==> config.mk <==
export PLATFORM = ihp-sg13g2
export DESIGN_NAME = seg_display_mux_flat
export DESIGN_NICKNAME = d
export VERILOG_FILES = /design/src/rtl/seg_display_mux_if.sv /design/src/rtl/seg_display_mux.sv /design/src/flat_wrapper.sv
export SDC_FILE = /design/constraint.sdc
export NUM_CORES = 1
export LEC_CHECK = 0
export ABC_AREA = 1
export BUFFER_PORTS_ARGS = -buffer_cell sg13g2_buf_2
export CELL_PAD_IN_SITES_DETAIL_PLACEMENT = 1
export CELL_PAD_IN_SITES_GLOBAL_PLACEMENT = 1
export CORE_UTILIZATION = 46
export DETAILED_ROUTE_END_ITERATION = 10
export HOLD_SLACK_MARGIN = 0.08
export MAX_ROUTING_LAYER = Metal4
export PLACE_DENSITY_LB_ADDON = 0.3
export SLEW_MARGIN = 20
export SYNTH_ARGS = -nofsm -noshare
export SYNTH_HDL_FRONTEND = slang
export SYNTH_SLANG_ARGS = --single-unit
==> constraint.sdc <==
create_clock -name clk -period 2.1 [get_ports clk]
set_clock_uncertainty 0.2 [all_clocks]
set_input_delay 0.105 -clock clk [delete_from_list [all_inputs] [get_ports clk]]
set_output_delay 0.105 -clock clk [all_outputs]
set_load 0.005 [all_outputs]
==> src/rtl/seg_display_mux_if.sv <==
// Bundle between the stopwatch digit counters and the 7-segment display pins.
// The master drives digits and adjust controls; the slave drives the pins.
interface seg_display_mux_if;
    logic [2:0] minT;
    logic [3:0] minO;
    logic [2:0] secT;
    logic [3:0] secO;
    logic       ADJ;
    logic       SEL;
    logic [3:0] an;
    logic [6:0] seg;
    logic       dp;

    modport master (
        output minT, minO, secT, secO, ADJ, SEL,
        input  an, seg, dp
    );

    modport slave (
        input  minT, minO, secT, secO, ADJ, SEL,
        output an, seg, dp
    );
endinterface

==> src/rtl/seg_display_mux.sv <==
// Time-multiplexes four BCD stopwatch digits onto a shared active-low 7-seg bus,
// blinking the field under adjustment. All pin outputs are registered.
module seg_display_mux #(
    parameter int SCAN_DIV  = 100000,
    parameter int BLINK_DIV = 25000000
) (
    input  logic               clk,
    input  logic               RESET_N,
    seg_display_mux_if.slave   bus
);

    localparam int SCAN_W  = $clog2(SCAN_DIV);
    localparam int BLINK_W = $clog2(BLINK_DIV);
    localparam logic [SCAN_W-1:0]  SCAN_LAST  = SCAN_W'(SCAN_DIV - 1);
    localparam logic [BLINK_W-1:0] BLINK_LAST = BLINK_W'(BLINK_DIV - 1);

    logic [SCAN_W-1:0]  scan_cnt_r;
    logic [1:0]         digit_idx_r;
    logic [BLINK_W-1:0] blink_cnt_r;
    logic               blink_ph_r;
    logic [3:0]         an_r;
    logic [6:0]         seg_r;
    logic               dp_r;

    logic               scan_wrap_s;
    logic               blink_wrap_s;
    logic [3:0]         digit_val_s;
    logic [3:0]         an_dig_s;
    logic               in_field_s;
    logic               blank_s;
    logic [3:0]         an_nxt_s;
    logic [6:0]         seg_nxt_s;
    logic               dp_nxt_s;

    // Active-low {g,f,e,d,c,b,a}; non-decimal codes blank the segments.
    function automatic logic [6:0] bcd_to_seg(input logic [3:0] val);
        logic [6:0] s;
        case (val)
            4'd0:    s = 7'b1000000;
            4'd1:    s = 7'b1111001;
            4'd2:    s = 7'b0100100;
            4'd3:    s = 7'b0110000;
            4'd4:    s = 7'b0011001;
            4'd5:    s = 7'b0010010;
            4'd6:    s = 7'b0000010;
            4'd7:    s = 7'b1111000;
            4'd8:    s = 7'b0000000;
            4'd9:    s = 7'b0010000;
            default: s = 7'b1111111;
        endcase
        return s;
    endfunction

    assign scan_wrap_s  = (scan_cnt_r == SCAN_LAST);
    assign blink_wrap_s = (blink_cnt_r == BLINK_LAST);

    // Scan timebase: digit slot advances when the slot counter wraps.
    always_ff @(posedge clk or negedge RESET_N) begin
        if (!RESET_N) begin
            scan_cnt_r  <= '0;
            digit_idx_r <= 2'd0;
        end else if (scan_wrap_s) begin
            scan_cnt_r  <= '0;
            digit_idx_r <= digit_idx_r + 2'd1;
        end else begin
            scan_cnt_r  <= scan_cnt_r + SCAN_W'(1);
        end
    end

    // Blink timebase: held cleared outside adjust so each adjust starts visible.
    always_ff @(posedge clk or negedge RESET_N) begin
        if (!RESET_N) begin
            blink_cnt_r <= '0;
            blink_ph_r  <= 1'b0;
        end else if (!bus.ADJ) begin
            blink_cnt_r <= '0;
            blink_ph_r  <= 1'b0;
        end else if (blink_wrap_s) begin
            blink_cnt_r <= '0;
            blink_ph_r  <= ~blink_ph_r;
        end else begin
            blink_cnt_r <= blink_cnt_r + BLINK_W'(1);
        end
    end

    // Select the current slot's digit and anode, then apply field blanking.
    always_comb begin
        digit_val_s = 4'd0;
        an_dig_s    = 4'b1111;
        case (digit_idx_r)
            2'd0: begin
                digit_val_s = bus.secO;
                an_dig_s    = 4'b1110;
            end
            2'd1: begin
                digit_val_s = {1'b0, bus.secT};
                an_dig_s    = 4'b1101;
            end
            2'd2: begin
                digit_val_s = bus.minO;
                an_dig_s    = 4'b1011;
            end
            2'd3: begin
                digit_val_s = {1'b0, bus.minT};
                an_dig_s    = 4'b0111;
            end
            default: begin
                digit_val_s = 4'd0;
                an_dig_s    = 4'b1111;
            end
        endcase

        in_field_s = (digit_idx_r[1] == bus.SEL);
        blank_s    = bus.ADJ & blink_ph_r & in_field_s;

        if (blank_s) begin
            an_nxt_s  = 4'b1111;
            seg_nxt_s = 7'b1111111;
            dp_nxt_s  = 1'b1;
        end else begin
            an_nxt_s  = an_dig_s;
            seg_nxt_s = bcd_to_seg(digit_val_s);
            dp_nxt_s  = (digit_idx_r == 2'd2) ? 1'b0 : 1'b1;
        end
    end

    // Pin registers: an, seg and dp update together so anodes never overlap.
    always_ff @(posedge clk or negedge RESET_N) begin
        if (!RESET_N) begin
            an_r  <= 4'b1111;
            seg_r <= 7'b1111111;
            dp_r  <= 1'b1;
        end else begin
            an_r  <= an_nxt_s;
            seg_r <= seg_nxt_s;
            dp_r  <= dp_nxt_s;
        end
    end

    assign bus.an  = an_r;
    assign bus.seg = seg_r;
    assign bus.dp  = dp_r;

endmodule

==> src/flat_wrapper.sv <==
// flat-port wrapper written by rule: the top's interface ports become plain ports
module seg_display_mux_flat 
#(
    parameter int SCAN_DIV  = 100000,
    parameter int BLINK_DIV = 25000000
)
  (clk, RESET_N, bus_minT, bus_minO, bus_secT, bus_secO, bus_ADJ, bus_SEL, bus_an, bus_seg, bus_dp);
  seg_display_mux_if bus_i ();
  input  logic clk;
  input  logic RESET_N;
  input wire logic [$bits(bus_i.minT)-1:0] bus_minT;
  input wire logic [$bits(bus_i.minO)-1:0] bus_minO;
  input wire logic [$bits(bus_i.secT)-1:0] bus_secT;
  input wire logic [$bits(bus_i.secO)-1:0] bus_secO;
  input wire logic [$bits(bus_i.ADJ)-1:0] bus_ADJ;
  input wire logic [$bits(bus_i.SEL)-1:0] bus_SEL;
  output wire logic [$bits(bus_i.an)-1:0] bus_an;
  output wire logic [$bits(bus_i.seg)-1:0] bus_seg;
  output wire logic [$bits(bus_i.dp)-1:0] bus_dp;
  assign bus_i.minT = bus_minT;
  assign bus_i.minO = bus_minO;
  assign bus_i.secT = bus_secT;
  assign bus_i.secO = bus_secO;
  assign bus_i.ADJ = bus_ADJ;
  assign bus_i.SEL = bus_SEL;
  assign bus_an = bus_i.an;
  assign bus_seg = bus_i.seg;
  assign bus_dp = bus_i.dp;
  seg_display_mux #(.SCAN_DIV(SCAN_DIV), .BLINK_DIV(BLINK_DIV)) u_core (.clk(clk), .RESET_N(RESET_N), .bus(bus_i));
endmodule
# Word level (Yosys, flattened, before mapping)
# Memory sizes are Yosys's and may differ from the RTL's.
# Index checks and enable logic that the tools add are counted.
# W data, S select, Z words.
# classes
n_addsub	3
eq_ne	7
muxes	11
n_bitwise	3
n_reduce_logical	1
# op_table
op	count
$mux W25	2
$pmux W4 S4	2
$add A25 B1 Y25 const B	1
$eq A25 B25 Y1 const B	1
$add A17 B1 Y17 const B	1
$eq A17 B17 Y1 const B	1
$mux W17	1
$mux W7	1
$eq A2 B2 Y1 const B	2
$mux W1	4
$mux W4	1
$add A2 B1 Y2 const B	1
$and A1 B1 Y1	2
$eq A2 B1 Y1 const B	1
$logic_not A2 Y1	1
$ne A2 B1 Y1 const B	1
$eq A1 B1 Y1	1
$not A1 Y1	1
# totals
regBits	57
romBits	112
in_bits	18
output_inout_bits	12
mem_count	1
# mem_list
memory	depth	width	rd	rd_clocked_by_memory_dff	write_ports	line_no	text
(no name shown)	16	7	1	0	0	seg_display_mux.sv:38	case (val)

# Logic depth before layout (Yosys ltp)
# Gate-level depths: netlist of run 1.
# An unclocked memory read counts as a cell.
# logic_depth
word_depth	4
depth_mapped	14
ltp_nobuf	14

# Worst setup path after synthesis of run 1
# OpenSTA, ideal clock, no wires.
# synth_timing
path_kind	register to register
from	reg u_core.blink_cnt_r[0]
to	reg u_core.blink_cnt_r[22]
setup_ns	0.134
arrival_time_ns	1.482
required_time_ns	1.766
slack_ns	0.283
path_stages_with_launch	12
path_cell_list	dfrbpq_1 nand2_2 nor3_2 nand4_1 nor3_2 nand4_1 nor3_2 nand4_1 nor2b_1 and2_1 nor2_1 nor3_1
# synth_between
elab_chain_cells	3
elab_cells_between_ends	4
classes_between	1 x add/sub; 1 x eq/ne; 2 x mux
# synth_rtl
item	line_no	text
from (decl)	seg_display_mux.sv:19	logic [BLINK_W-1:0] blink_cnt_r;
from (signal assigned)	seg_display_mux.sv:82	blink_cnt_r <= blink_cnt_r + BLINK_W'(1);
$add A25 B1 Y25 / $eq A25 B25 Y1 (equally long branches)	seg_display_mux.sv:82, seg_display_mux.sv:55	
$mux W25 *	seg_display_mux.sv:78	end else if (blink_wrap_s) begin
$mux W25 *	seg_display_mux.sv:75	end else if (!bus.ADJ) begin
# Mark *: on every way between the ends. The rest lies on a longest branch, timed or not.
# A chain may end at the register's enable or synchronous reset.

# Worst setup path after layout of run 1
# layout_timing
from	reg u_core.blink_cnt_r[0]
to	reg u_core.blink_cnt_r[24]
# The elaborated chain is that of the path after synthesis.

==> impl_metrics.env, run 1 <==
export IMPL_outcome="complete, but fails checks"
export IMPL_violations="setup timing"
export IMPL_clock_fmax_ghz=0.4707
export IMPL_grtUsageTotal_pct=8.373
export IMPL_synth_compound_area_share_pct=3.604
export IMPL_rsz0062_at_grt="true"
export IMPL_grt_pass1_vias=2115
export IMPL_synth_xor_area_share_pct=3.724
export IMPL_cp_end_kind="register"
export IMPL_clk_pin_slew_ns=0.05
export IMPL_first_iter_violations=72
export IMPL_dieArea_um2=18450
export IMPL_num_io_pins=30
export IMPL_power_density_nw_per_um2=339.8
export IMPL_final_common_cell="inv_1"
export IMPL_hp_class="reg2reg"
export IMPL_crit_buf_inv=1
export IMPL_routed_via_density=5.530
export IMPL_grt_max_degree=9
export IMPL_min_to="u_core.scan_cnt_r[8]"
export IMPL_critPathTopFamily="simple AND/OR/NAND/NOR gates"
export IMPL_dpl_hpwl_um=5654
export IMPL_worst_slack_ns=-0.02431
export IMPL_area_delta_synth_final_pct=19.36
export IMPL_vdd_ir_drop_max_v=0.002109
export IMPL_p_total_mw=1.897
export IMPL_slew_headroom_pct=90.80
export IMPL_dr_pass1_iters=4
export IMPL_crit_fanout=4
export IMPL_rr_worst_depth=12
export IMPL_final_cell_mix="inv_1 (55), dfrbpq_1 (53), nor2_1 (44)"
export IMPL_avgSynthCellArea_um2=16.24
export IMPL_finalSetupViolCount=1
export IMPL_initial_core_util_pct=47.44
export IMPL_overflow=0
export IMPL_cts_tree="done"
export IMPL_required_ns=2.02
export IMPL_drcViolationCount=0
export IMPL_clock_path_buffers=2
export IMPL_ys_types=21
export IMPL_synth_top_area_share_pct=58.65
export IMPL_h_tree_depth=3
export IMPL_avgRoutedWirePerCell_um=21.62
export IMPL_startpoint_type="register"
export IMPL_syn_instance_count=288
export IMPL_ant_nets=0
export IMPL_synth_area_leaders="dfrbpq_1 (59%), nor2_1 (7.1%), inv_1 (6.4%)"
export IMPL_fin_crit_ns=2.124
export IMPL_antenna_cells=0
export IMPL_worstPathArrival_ns=2.04
export IMPL_drive_above_1_share_pct=16.22
export IMPL_num_tap_cells=0
export IMPL_cp_slowest_stage_delay_ns=0.22
export IMPL_vias=2046
export IMPL_reg2reg_setup_slack_ns=-0.02
export IMPL_worst_pin_slew_ns=0.2306
export IMPL_path_cells="nand2_2 > nor3_2 > nand4_1 > nor3_2 > nand4_1 > nor3_2 > nand4_1 > buf_2 > nor3_2 > nand2_1 > nand2_1 > nor2b_2"
export IMPL_clock_sinks=56
export IMPL_seq_area_frac_synth_pct=58.65
export IMPL_numCtsBuffers=9
export IMPL_holdPathStages=1
export IMPL_crit_cells=12
export IMPL_row_count=26
export IMPL_maxCapViolations=0
export IMPL_synth_mux_area_share_pct=0
export IMPL_clk_latency_ns=0.23
export IMPL_antenna_found_initial=0
export IMPL_fin_tns_setup_ns=-0.02431
export IMPL_crit_slowest_cell="nand4_1"
export IMPL_synth_comb_area_leader="simple AND/OR/NAND/NOR gates"
export IMPL_final_cells=370
export IMPL_path_common_cell="nor3_2"
export IMPL_grt_pass1_wl_um=12600
export IMPL_critical_path_class="reg2reg"
export IMPL_ys_ff_latch=56
export IMPL_io_buffers=29
export IMPL_synth_top_area_cell="dfrbpq_1"
export IMPL_die_h_um=135.8
export IMPL_final_max_slew_viol_count=0
export IMPL_metal3WireLength_um=3184
export IMPL_dr_wl_metal4_um=16
export IMPL_metal2Wirelength_um=4797
export IMPL_p_leak_nw=255.8
export IMPL_root_buffer="buf_4"
export IMPL_yosys_area_share_simple_pct=27.31
export IMPL_ys_warn_count=1
export IMPL_rr_startpoint="u_core.blink_cnt_r[0]"
export IMPL_core_area_um2=9859
export IMPL_postRouteWirelength_um=7998
export IMPL_globalplace_congestion=0.6907
export IMPL_hold_start="u_core.scan_cnt_r[8]"
export IMPL_final_nets=390
export IMPL_chipWidth_um=135.8
export IMPL_drv_fanout=0
export IMPL_period_share_pct=101.2
export IMPL_syn_area_um2=4678
export IMPL_hold_violations=0
export IMPL_syn_num_nets=306
export IMPL_post_place_cells=326
export IMPL_rr_endpoint="u_core.blink_cnt_r[24]"
routing by layer:
metal	up-vias	share of wire, %	track usage [%]
Metal1	1124	-	-
Metal2	918	60	16.13
Metal3	4	40	8.843
Metal4	0	0.20	0
Metal5	-	0	-
synthesized netlist by cell type (all sizes together):
cell type and count:
nor4 4, o21ai 3, a21o 2, nor2b 12, xor2 4, inv 55, xnor2 8, nor3 35
and3 3, and2 4, buf 2, a22oi 4, or4 1, a21oi 8, nand4 7, nand2 30
dfrbpq 56, nand3 4, nor2 46
report_power, final:
group          internal [mW]  switching [mW]  total (mW)
sequential              1.44         0.00317        1.44
clock                  0.158           0.212       0.370
combinational         0.0413          0.0425      0.0839
cell families (layout without fill, tap and decap cells):
logic type             after synthesis  count (layout)
AO/OA/AOI/OAI                       17              17
XOR/XNOR                            12              12
buffers and inverters               57             139
flip-flops                          56              56
AND/OR/NAND/NOR                    146             146
worst max path at each step:
stage,from,endpoint,slack (ns)
floorplan,u_core.blink_cnt_r[0],u_core.blink_cnt_r[22],0.28
global placement,u_core.blink_cnt_r[0],u_core.blink_cnt_r[24],0.12
detailed placement,u_core.blink_cnt_r[0],u_core.blink_cnt_r[24],0.04
CTS,u_core.blink_cnt_r[0],u_core.blink_cnt_r[24],0.01
global route,u_core.blink_cnt_r[0],u_core.blink_cnt_r[24],-0.19
finish,u_core.blink_cnt_r[0],u_core.blink_cnt_r[24],-0.02
through the flow:
| step | utilization [%] | instance area (um^2) | hold WS (ns) | setup WS [ns] |
|---|---|---|---|---|
| final | 56.63 | 5583 | 0.08271 | -0.02431 |
| after global routing | 56.63 | 5583 | 0.1012 | -0.1903 |
| after CTS | 54.75 | 5398 | 0.08535 | 0.01178 |
| after detailed placement | 50.77 | 5006 | 0.06187 | 0.03547 |
| after global placement | 50.77 | 5006 | 0.05734 | 0.1222 |
| after floorplan | - | 4678 | -0.009136 | 0.2834 |
sequential cells by signal, summed over array words and instances (netlist names):
register and cells:
u_core.scan_cnt_r 17, u_core.digit_idx_r 2, u_core.bus.seg 7, u_core.bus.dp 1, u_core.blink_cnt_r 25, u_core.blink_ph_r 1
u_core.bus.an 3
timing repair:
item / in CTS / in global routing
hold buffers: 16 / 0
gates resized for setup: 0 / 12
setup endpoints to repair: 0 / 9
setup buffers: 0 / 19
endpoints found under the hold margin: 30 / 0
final cells by class:
class | count | area (um^2)
fill | 673 | 4277
inverter | 55 | 299.4
clock buffer | 9 | 130.6
timing repair buffer | 75 | 743.9
multi-input combinational | 175 | 1660
sequential | 56 | 2749
No activity file was read; power rests on OpenSTA's default activity.
==> inputs of run 2 (changes only) <==
Settings changed: ABC_AREA 1 to not set, CAP_MARGIN set to 20, CORE_UTILIZATION 46 to 48.
==> run 2 against run 1 <==
The flow now finishes without violations. Critical path depth decreased by 5. Sequential power about the same. Flip-flop and latch count unchanged. Maximum frequency increased by 14%. Area after synthesis increased by 7.2%. Non-clock buffer count decreased by 21. Routed wire length decreased by 3.1%. Sequential share of layout area decreased by 0.13 points. Final cell count decreased by 12%. Total power about the same. Die area increased by 2.0%. Highest routed layer unchanged.
==> impl_metrics.env, run 2 <==
export IMPL_vias=2006
export IMPL_startpoint_type="register"
export IMPL_required_ns=1.99
export IMPL_avgRoutedWirePerCell_um=23.69
export IMPL_syn_num_nets=292
export IMPL_row_count=26
export IMPL_final_cell_mix="dfrbpq_1 (56), buf_2 (29), xnor2_1 (23)"
export IMPL_hp_class="reg2reg"
export IMPL_io_buffers=29
export IMPL_cts_setup_buffers=0
export IMPL_largest_register="u_core.blink_cnt_r"
export IMPL_numCtsBuffers=9
export IMPL_globalplace_congestion=0.5836
export IMPL_slew_headroom_pct=85.26
export IMPL_fillers=660
export IMPL_die_h_um=137.2
export IMPL_area_delta_synth_final_pct=11.44
export IMPL_antenna_found_initial=0
export IMPL_clk_pin_slew_ns=0.05
export IMPL_grt_max_degree=9
export IMPL_overflow=0
export IMPL_root_buffer="buf_4"
export IMPL_syn_area_um2=5013
export IMPL_synth_ff_type="dfrbpq_1"
export IMPL_ys_ff_latch=56
export IMPL_maxCapViolations=0
export IMPL_h_tree_depth=3
export IMPL_cp_end_kind="register"
export IMPL_clock_path_buffers=2
export IMPL_grt_pass1_wl_um=13280
export IMPL_cts_tree="done"
export IMPL_core_area_um2=10000
export IMPL_synth_xor_area_share_pct=11.29
export IMPL_grt_pass1_vias=2182
export IMPL_avgSynthCellArea_um2=18.30
export IMPL_final_common_cell="dfrbpq_1"
export IMPL_power_density_nw_per_um2=339.7
export IMPL_crit_fanout=8
export IMPL_rsz0062_at_grt="false"
export IMPL_drcViolationCount=0
export IMPL_outcome="completed"
export IMPL_worst_slack_ns=0.2356
export IMPL_num_io_pins=30
export IMPL_p_leak_nw=267.2
export IMPL_antenna_cells=0
export IMPL_post_place_ws_ns=0.3734
export IMPL_syn_instance_count=274
export IMPL_synth_area_leaders="dfrbpq_1 (55%), xnor2_1 (6.7%), xor2_1 (4.6%)"
export IMPL_netlist_top_cells_count="dfrbpq_1 (56), xnor2_1 (23), nor2_1 (21), and2_1 (20), inv_1 (20)"
export IMPL_initial_core_util_pct=50.13
export IMPL_final_nets=347
export IMPL_critical_path_class="reg2reg"
export IMPL_worstPathArrival_ns=1.76
export IMPL_fin_crit_ns=1.864
export IMPL_ys_warn_count=1
export IMPL_hold_violations=0
export IMPL_synth_compound_area_share_pct=3.438
export IMPL_yosys_area_share_simple_pct=24.07
export IMPL_largest_register_ffs=25
export IMPL_dr_pass1_iters=4
export IMPL_routed_via_density=6.135
export IMPL_clock_fmax_ghz=0.5364
export IMPL_ys_types=30
export IMPL_worst_pin_slew_ns=0.3695
export IMPL_vdd_ir_drop_max_v=0.003228
export IMPL_synth_top_area_share_pct=54.72
export IMPL_fin_tns_setup_ns=0
export IMPL_synth_mux_area_share_pct=2.642
export IMPL_grtUsageTotal_pct=8.434
export IMPL_yosysMostFrequentCell="dfrbpq_1"
export IMPL_clk_latency_ns=0.23
export IMPL_finalSetupViolCount=0
export IMPL_postRouteWirelength_um=7748
export IMPL_drv_fanout=0
export IMPL_drive_above_1_share_pct=13.46
export IMPL_clock_sinks=56
export IMPL_seq_area_frac_synth_pct=54.72
export IMPL_dpl_hpwl_um=5809
export IMPL_synth_top_area_cell="dfrbpq_1"
export IMPL_synth_comb_area_leader="simple AND/OR/NAND/NOR gates"
export IMPL_ant_nets=0
export IMPL_final_max_slew_viol_count=0
export IMPL_dieArea_um2=18820
export IMPL_first_iter_violations=147
export IMPL_num_tap_cells=0
export IMPL_chipWidth_um=137.2
export IMPL_period_share_pct=88.78
-- run 2: cell count changes after synthesis, moves of 12 or more --
cell and change:
nor2_1 -25, xnor2_1 +15, nor3_1 -23, inv_1 -35
and2_1 +16, xor2_1 +12
-- run 2: metal layers --
layer   track usage, %  up-vias  routed length (um)
Metal5               -        -                   0
Metal3           8.670       11                3180
Metal2           16.55      923                4541
Metal4               0        0                  26
Metal1               -     1072                   -
-- run 2: cells by family after synthesis --
group                     after synthesis
AOI/OAI and AO/OA                      18
xor gates and xnor gates               39
DFF                                    56
muxes                                   4
buffers and inverters                  30
and+or+nand+nor                       127
-- run 2: worst paths after layout --
path / startpoint / slack, ns / cells after the start / to
min: u_core.scan_cnt_r[3] / 0.09 / 1 / u_core.scan_cnt_r[3]
max: u_core.digit_idx_r[1] / 0.24 / 7 / u_core.bus.seg[3]
max in group asynchronous: RESET_N / 0.92 / 4 / u_core.blink_cnt_r[22]
min in group asynchronous: RESET_N / 0.24 / 2 / u_core.scan_cnt_r[8]
min reg2reg: u_core.scan_cnt_r[3] / 0.09 / 1 / u_core.scan_cnt_r[3]
max reg2reg: u_core.digit_idx_r[1] / 0.24 / 7 / u_core.bus.seg[3]
-- run 2: worst max-delay path: stages (launching register included) --
cell and delay (ns):
dfrbpq_1 0.29, buf_1 0.23, mux2_1 0.20, dlygate4sd3_1 0.39, nand2_1 0.12, nand2b_1 0.09
a21o_1 0.13, a221oi_1 0.09
-- run 2: through the flow --
step / power, mW / instances / utilization (%) / hold WS [ns] / instance area [um^2]
floorplan: 1.495 / 274 / - / 0.002008 / 5013
global placement: 1.536 / 309 / 53.08 / 0.06906 / 5309
detailed placement: 1.539 / 309 / 53.08 / 0.07637 / 5309
CTS: 1.914 / 327 / 55.86 / 0.08974 / 5587
global route: 1.961 / 327 / 55.86 / 0.09573 / 5587
finish: 1.898 / 327 / 55.86 / 0.08643 / 5587
-- run 2: timing repair --
action                    CTS  global route
resized for setup           0             0
hold endpoints to repair   32             0
hold buffers                9             0
-- run 2: area by class of cell --
cell class / count / area, um^2 / share of cell area (%)
Timing Repair Buffer: 54 / 526.2 / 9.419
Inverter: 20 / 108.9 / 1.949
Clock buffer: 9 / 130.6 / 2.338
Sequential cell: 56 / 2743 / 49.11
Multi-Input combinational cell: 188 / 2077 / 37.19
-- run 2: power by group --
group | switching, mW | total [mW] | internal [mW]
Sequential | 0.00465 | 1.45 | 1.44
Combinational | 0.0415 | 0.0829 | 0.0414
Clock | 0.211 | 0.369 | 0.158
Total | 0.257 | 1.90 | 1.64
==> inputs of run 3 (changes only) <==
--- a/config.mk
+++ b/config.mk
@@ -15,3 +15,3 @@
 export MAX_ROUTING_LAYER = Metal4
-export PLACE_DENSITY_LB_ADDON = 0.3
+export PLACE_DENSITY_LB_ADDON = 0.1
 export SLEW_MARGIN = 20
@@ -20 +20,2 @@
 export SYNTH_SLANG_ARGS = --single-unit
+export TNS_END_PERCENT = 100
==> constraint.sdc (replaced) <==
create_clock -name clk -period 2.1 [get_ports clk]
set_clock_uncertainty 0.2 [all_clocks]
set_input_delay 0.525 -clock clk [delete_from_list [all_inputs] [get_ports clk]]
set_output_delay 0.525 -clock clk [all_outputs]
set_load 0.005 [all_outputs]
==> run 3 against run 2 <==
Worst setup slack improved by 0.17 ns. Critical endpoint is now u_core.blink_cnt_r[14]. Clock power hardly changed. Non-clock buffer count is 9 lower. Cell area fell by 2.6%. Sequential share of layout area is 1.3 points higher.
==> impl_metrics.env, run 3 (synthesis gave the netlist of run 2 again) <==
export IMPL_holdWs_ns=0.09193
export IMPL_reg2reg_setup_slack_ns=0.41
export IMPL_cts_setup_buffers=0
export IMPL_grt_pass1_vias=2163
export IMPL_grtUsagemetal4_pct=0
export IMPL_overflow=0
export IMPL_rr_worst_depth=6
export IMPL_fin_area_um2=5443
export IMPL_rr_endpoint="u_core.blink_cnt_r[14]"
export IMPL_cp_endpoint="u_core.blink_cnt_r[14]"
export IMPL_vias=1902
export IMPL_final_common_cell="dfrbpq_1"
export IMPL_clock_fmax_ghz=0.5911
export IMPL_dr_pass1_iters=4
export IMPL_placed_cell_area_um2=5313
export IMPL_post_place_cells=309
export IMPL_final_cells=318
export IMPL_routed_via_density=5.981
export IMPL_grt_max_degree=9
export IMPL_path_common_cell="nor2_1"
export IMPL_startpoint="u_core.blink_cnt_r[0]"
export IMPL_globalplace_congestion=0.6021
export IMPL_antenna_cells=0
export IMPL_num_io_pins=30
export IMPL_numCtsBuffers=9
export IMPL_startpoint_type="register"
export IMPL_crit_fanout=8
export IMPL_ant_nets=0
export IMPL_fin_tns_setup_ns=0
export IMPL_rsz0062_at_grt="false"
export IMPL_largest_register="u_core.blink_cnt_r"
export IMPL_grt_use_metal2_pct=14.86
export IMPL_clk_pin_slew_ns=0.05
export IMPL_area_delta_synth_final_pct=8.578
export IMPL_die_h_um=137.2
export IMPL_antenna_found_initial=0
export IMPL_grtUsageTotal_pct=8.103
export IMPL_worstPathArrival_ns=1.60
export IMPL_critPathTopFamily="simple AND/OR/NAND/NOR gates"
export IMPL_postRouteWirelength_um=7457
export IMPL_top_usage_layer="Metal2"
export IMPL_core_area_um2=10000
export IMPL_ctsResizeCount=0
export IMPL_vdd_ir_drop_max_v=0.002795
export IMPL_root_buffer="buf_4"
export IMPL_final_max_slew_viol_count=0
export IMPL_crit_cells=6
export IMPL_h_tree_depth=3
export IMPL_hp_class="reg2reg"
export IMPL_avgRoutedWirePerCell_um=23.45
export IMPL_drive_above_1_share_pct=14.47
export IMPL_cp_slowest_stage_delay_ns=0.33
export IMPL_chipWidth_um=137.2
export IMPL_path_cells="nand4_1 > nor2_1 > and4_1 > nand2b_1 > buf_1 > nor2_1"
export IMPL_slew_headroom_pct=82.66
export IMPL_largest_register_ffs=25
export IMPL_final_nets=338
export IMPL_dpl_hpwl_um=5733
export IMPL_row_count=26
export IMPL_grt_pass1_wl_um=12950
export IMPL_crit_buf_inv=1
export IMPL_clock_sinks=56
export IMPL_clock_path_buffers=2
export IMPL_initial_core_util_pct=50.13
export IMPL_drcViolationCount=0
export IMPL_first_iter_violations=117
export IMPL_num_tap_cells=0
export IMPL_power_density_nw_per_um2=347.1
export IMPL_period_share_pct=80.56
export IMPL_critical_path_class="reg2reg"
export IMPL_io_buffers=29
export IMPL_cp_end_kind="register"
export IMPL_required_ns=2.01
export IMPL_rr_startpoint="u_core.blink_cnt_r[0]"
export IMPL_fin_crit_ns=1.692
export IMPL_hold_violations=0
export IMPL_crit_slowest_cell="nand4_1"
export IMPL_finalSetupViolCount=0
export IMPL_outcome="completed"
export IMPL_use_metal3_pct=9.111
export IMPL_maxCapViolations=0
export IMPL_final_cell_mix="dfrbpq_1 (56), buf_2 (31), xnor2_1 (23)"
export IMPL_hold_buffers=0
export IMPL_worst_pin_slew_ns=0.4349
export IMPL_drv_fanout=0
export IMPL_dieArea_um2=18820
export IMPL_clk_latency_ns=0.23
export IMPL_cts_tree="done"
export IMPL_p_leak_nw=278.8
==> run 3: cell count changes in the layout (fill, tap and decap cells not counted), sizes merged <==
| cell | before | now |
|---|---|---|
| dlygate4sd3 | 9 | 0 |
==> run 3: through the flow <==
stage	utilization, %	setup WS, ns	power [mW]
final	54.43	0.4083	1.889
after floorplan	-	0.6203	1.495
after CTS	54.43	0.3654	1.904
after detailed placement	53.12	0.3656	1.540
after global routing	54.43	0.1885	1.952
after global placement	53.12	0.4104	1.538
==> run 3: worst min-delay path by stage <==
stage	from	end	slack, ns	cells past startpoint
finish	u_core.scan_cnt_r[3]	u_core.scan_cnt_r[3]	0.09	1
global route	u_core.scan_cnt_r[3]	u_core.scan_cnt_r[3]	0.11	1
CTS	u_core.scan_cnt_r[3]	u_core.scan_cnt_r[3]	0.09	1
detailed placement	u_core.scan_cnt_r[3]	u_core.scan_cnt_r[3]	0.08	1
global placement	u_core.scan_cnt_r[3]	u_core.scan_cnt_r[3]	0.07	1
floorplan	u_core.scan_cnt_r[3]	u_core.scan_cnt_r[3]	0.06	1
==> run 3: area by class of cell <==
cell class	count	area (um^2)
clock buffer	9	130.6
sequential	56	2743
inverter	20	108.9
timing repair buffer	45	382.8
fill	655	4558
multi-input combinational	188	2077
==> run 3: where the power goes <==
group | internal (mW) | switching (mW) | total [mW]
logic | 0.0330 | 0.0406 | 0.0736
clock network | 0.158 | 0.212 | 0.371
registers | 1.44 | 0.00437 | 1.45
==> run 3: per-layer routing <==
metal,vias up,wire length (um)
Metal1,1049,-
Metal2,839,4013
Metal3,14,3384
Metal4,0,59
Metal5,-,0
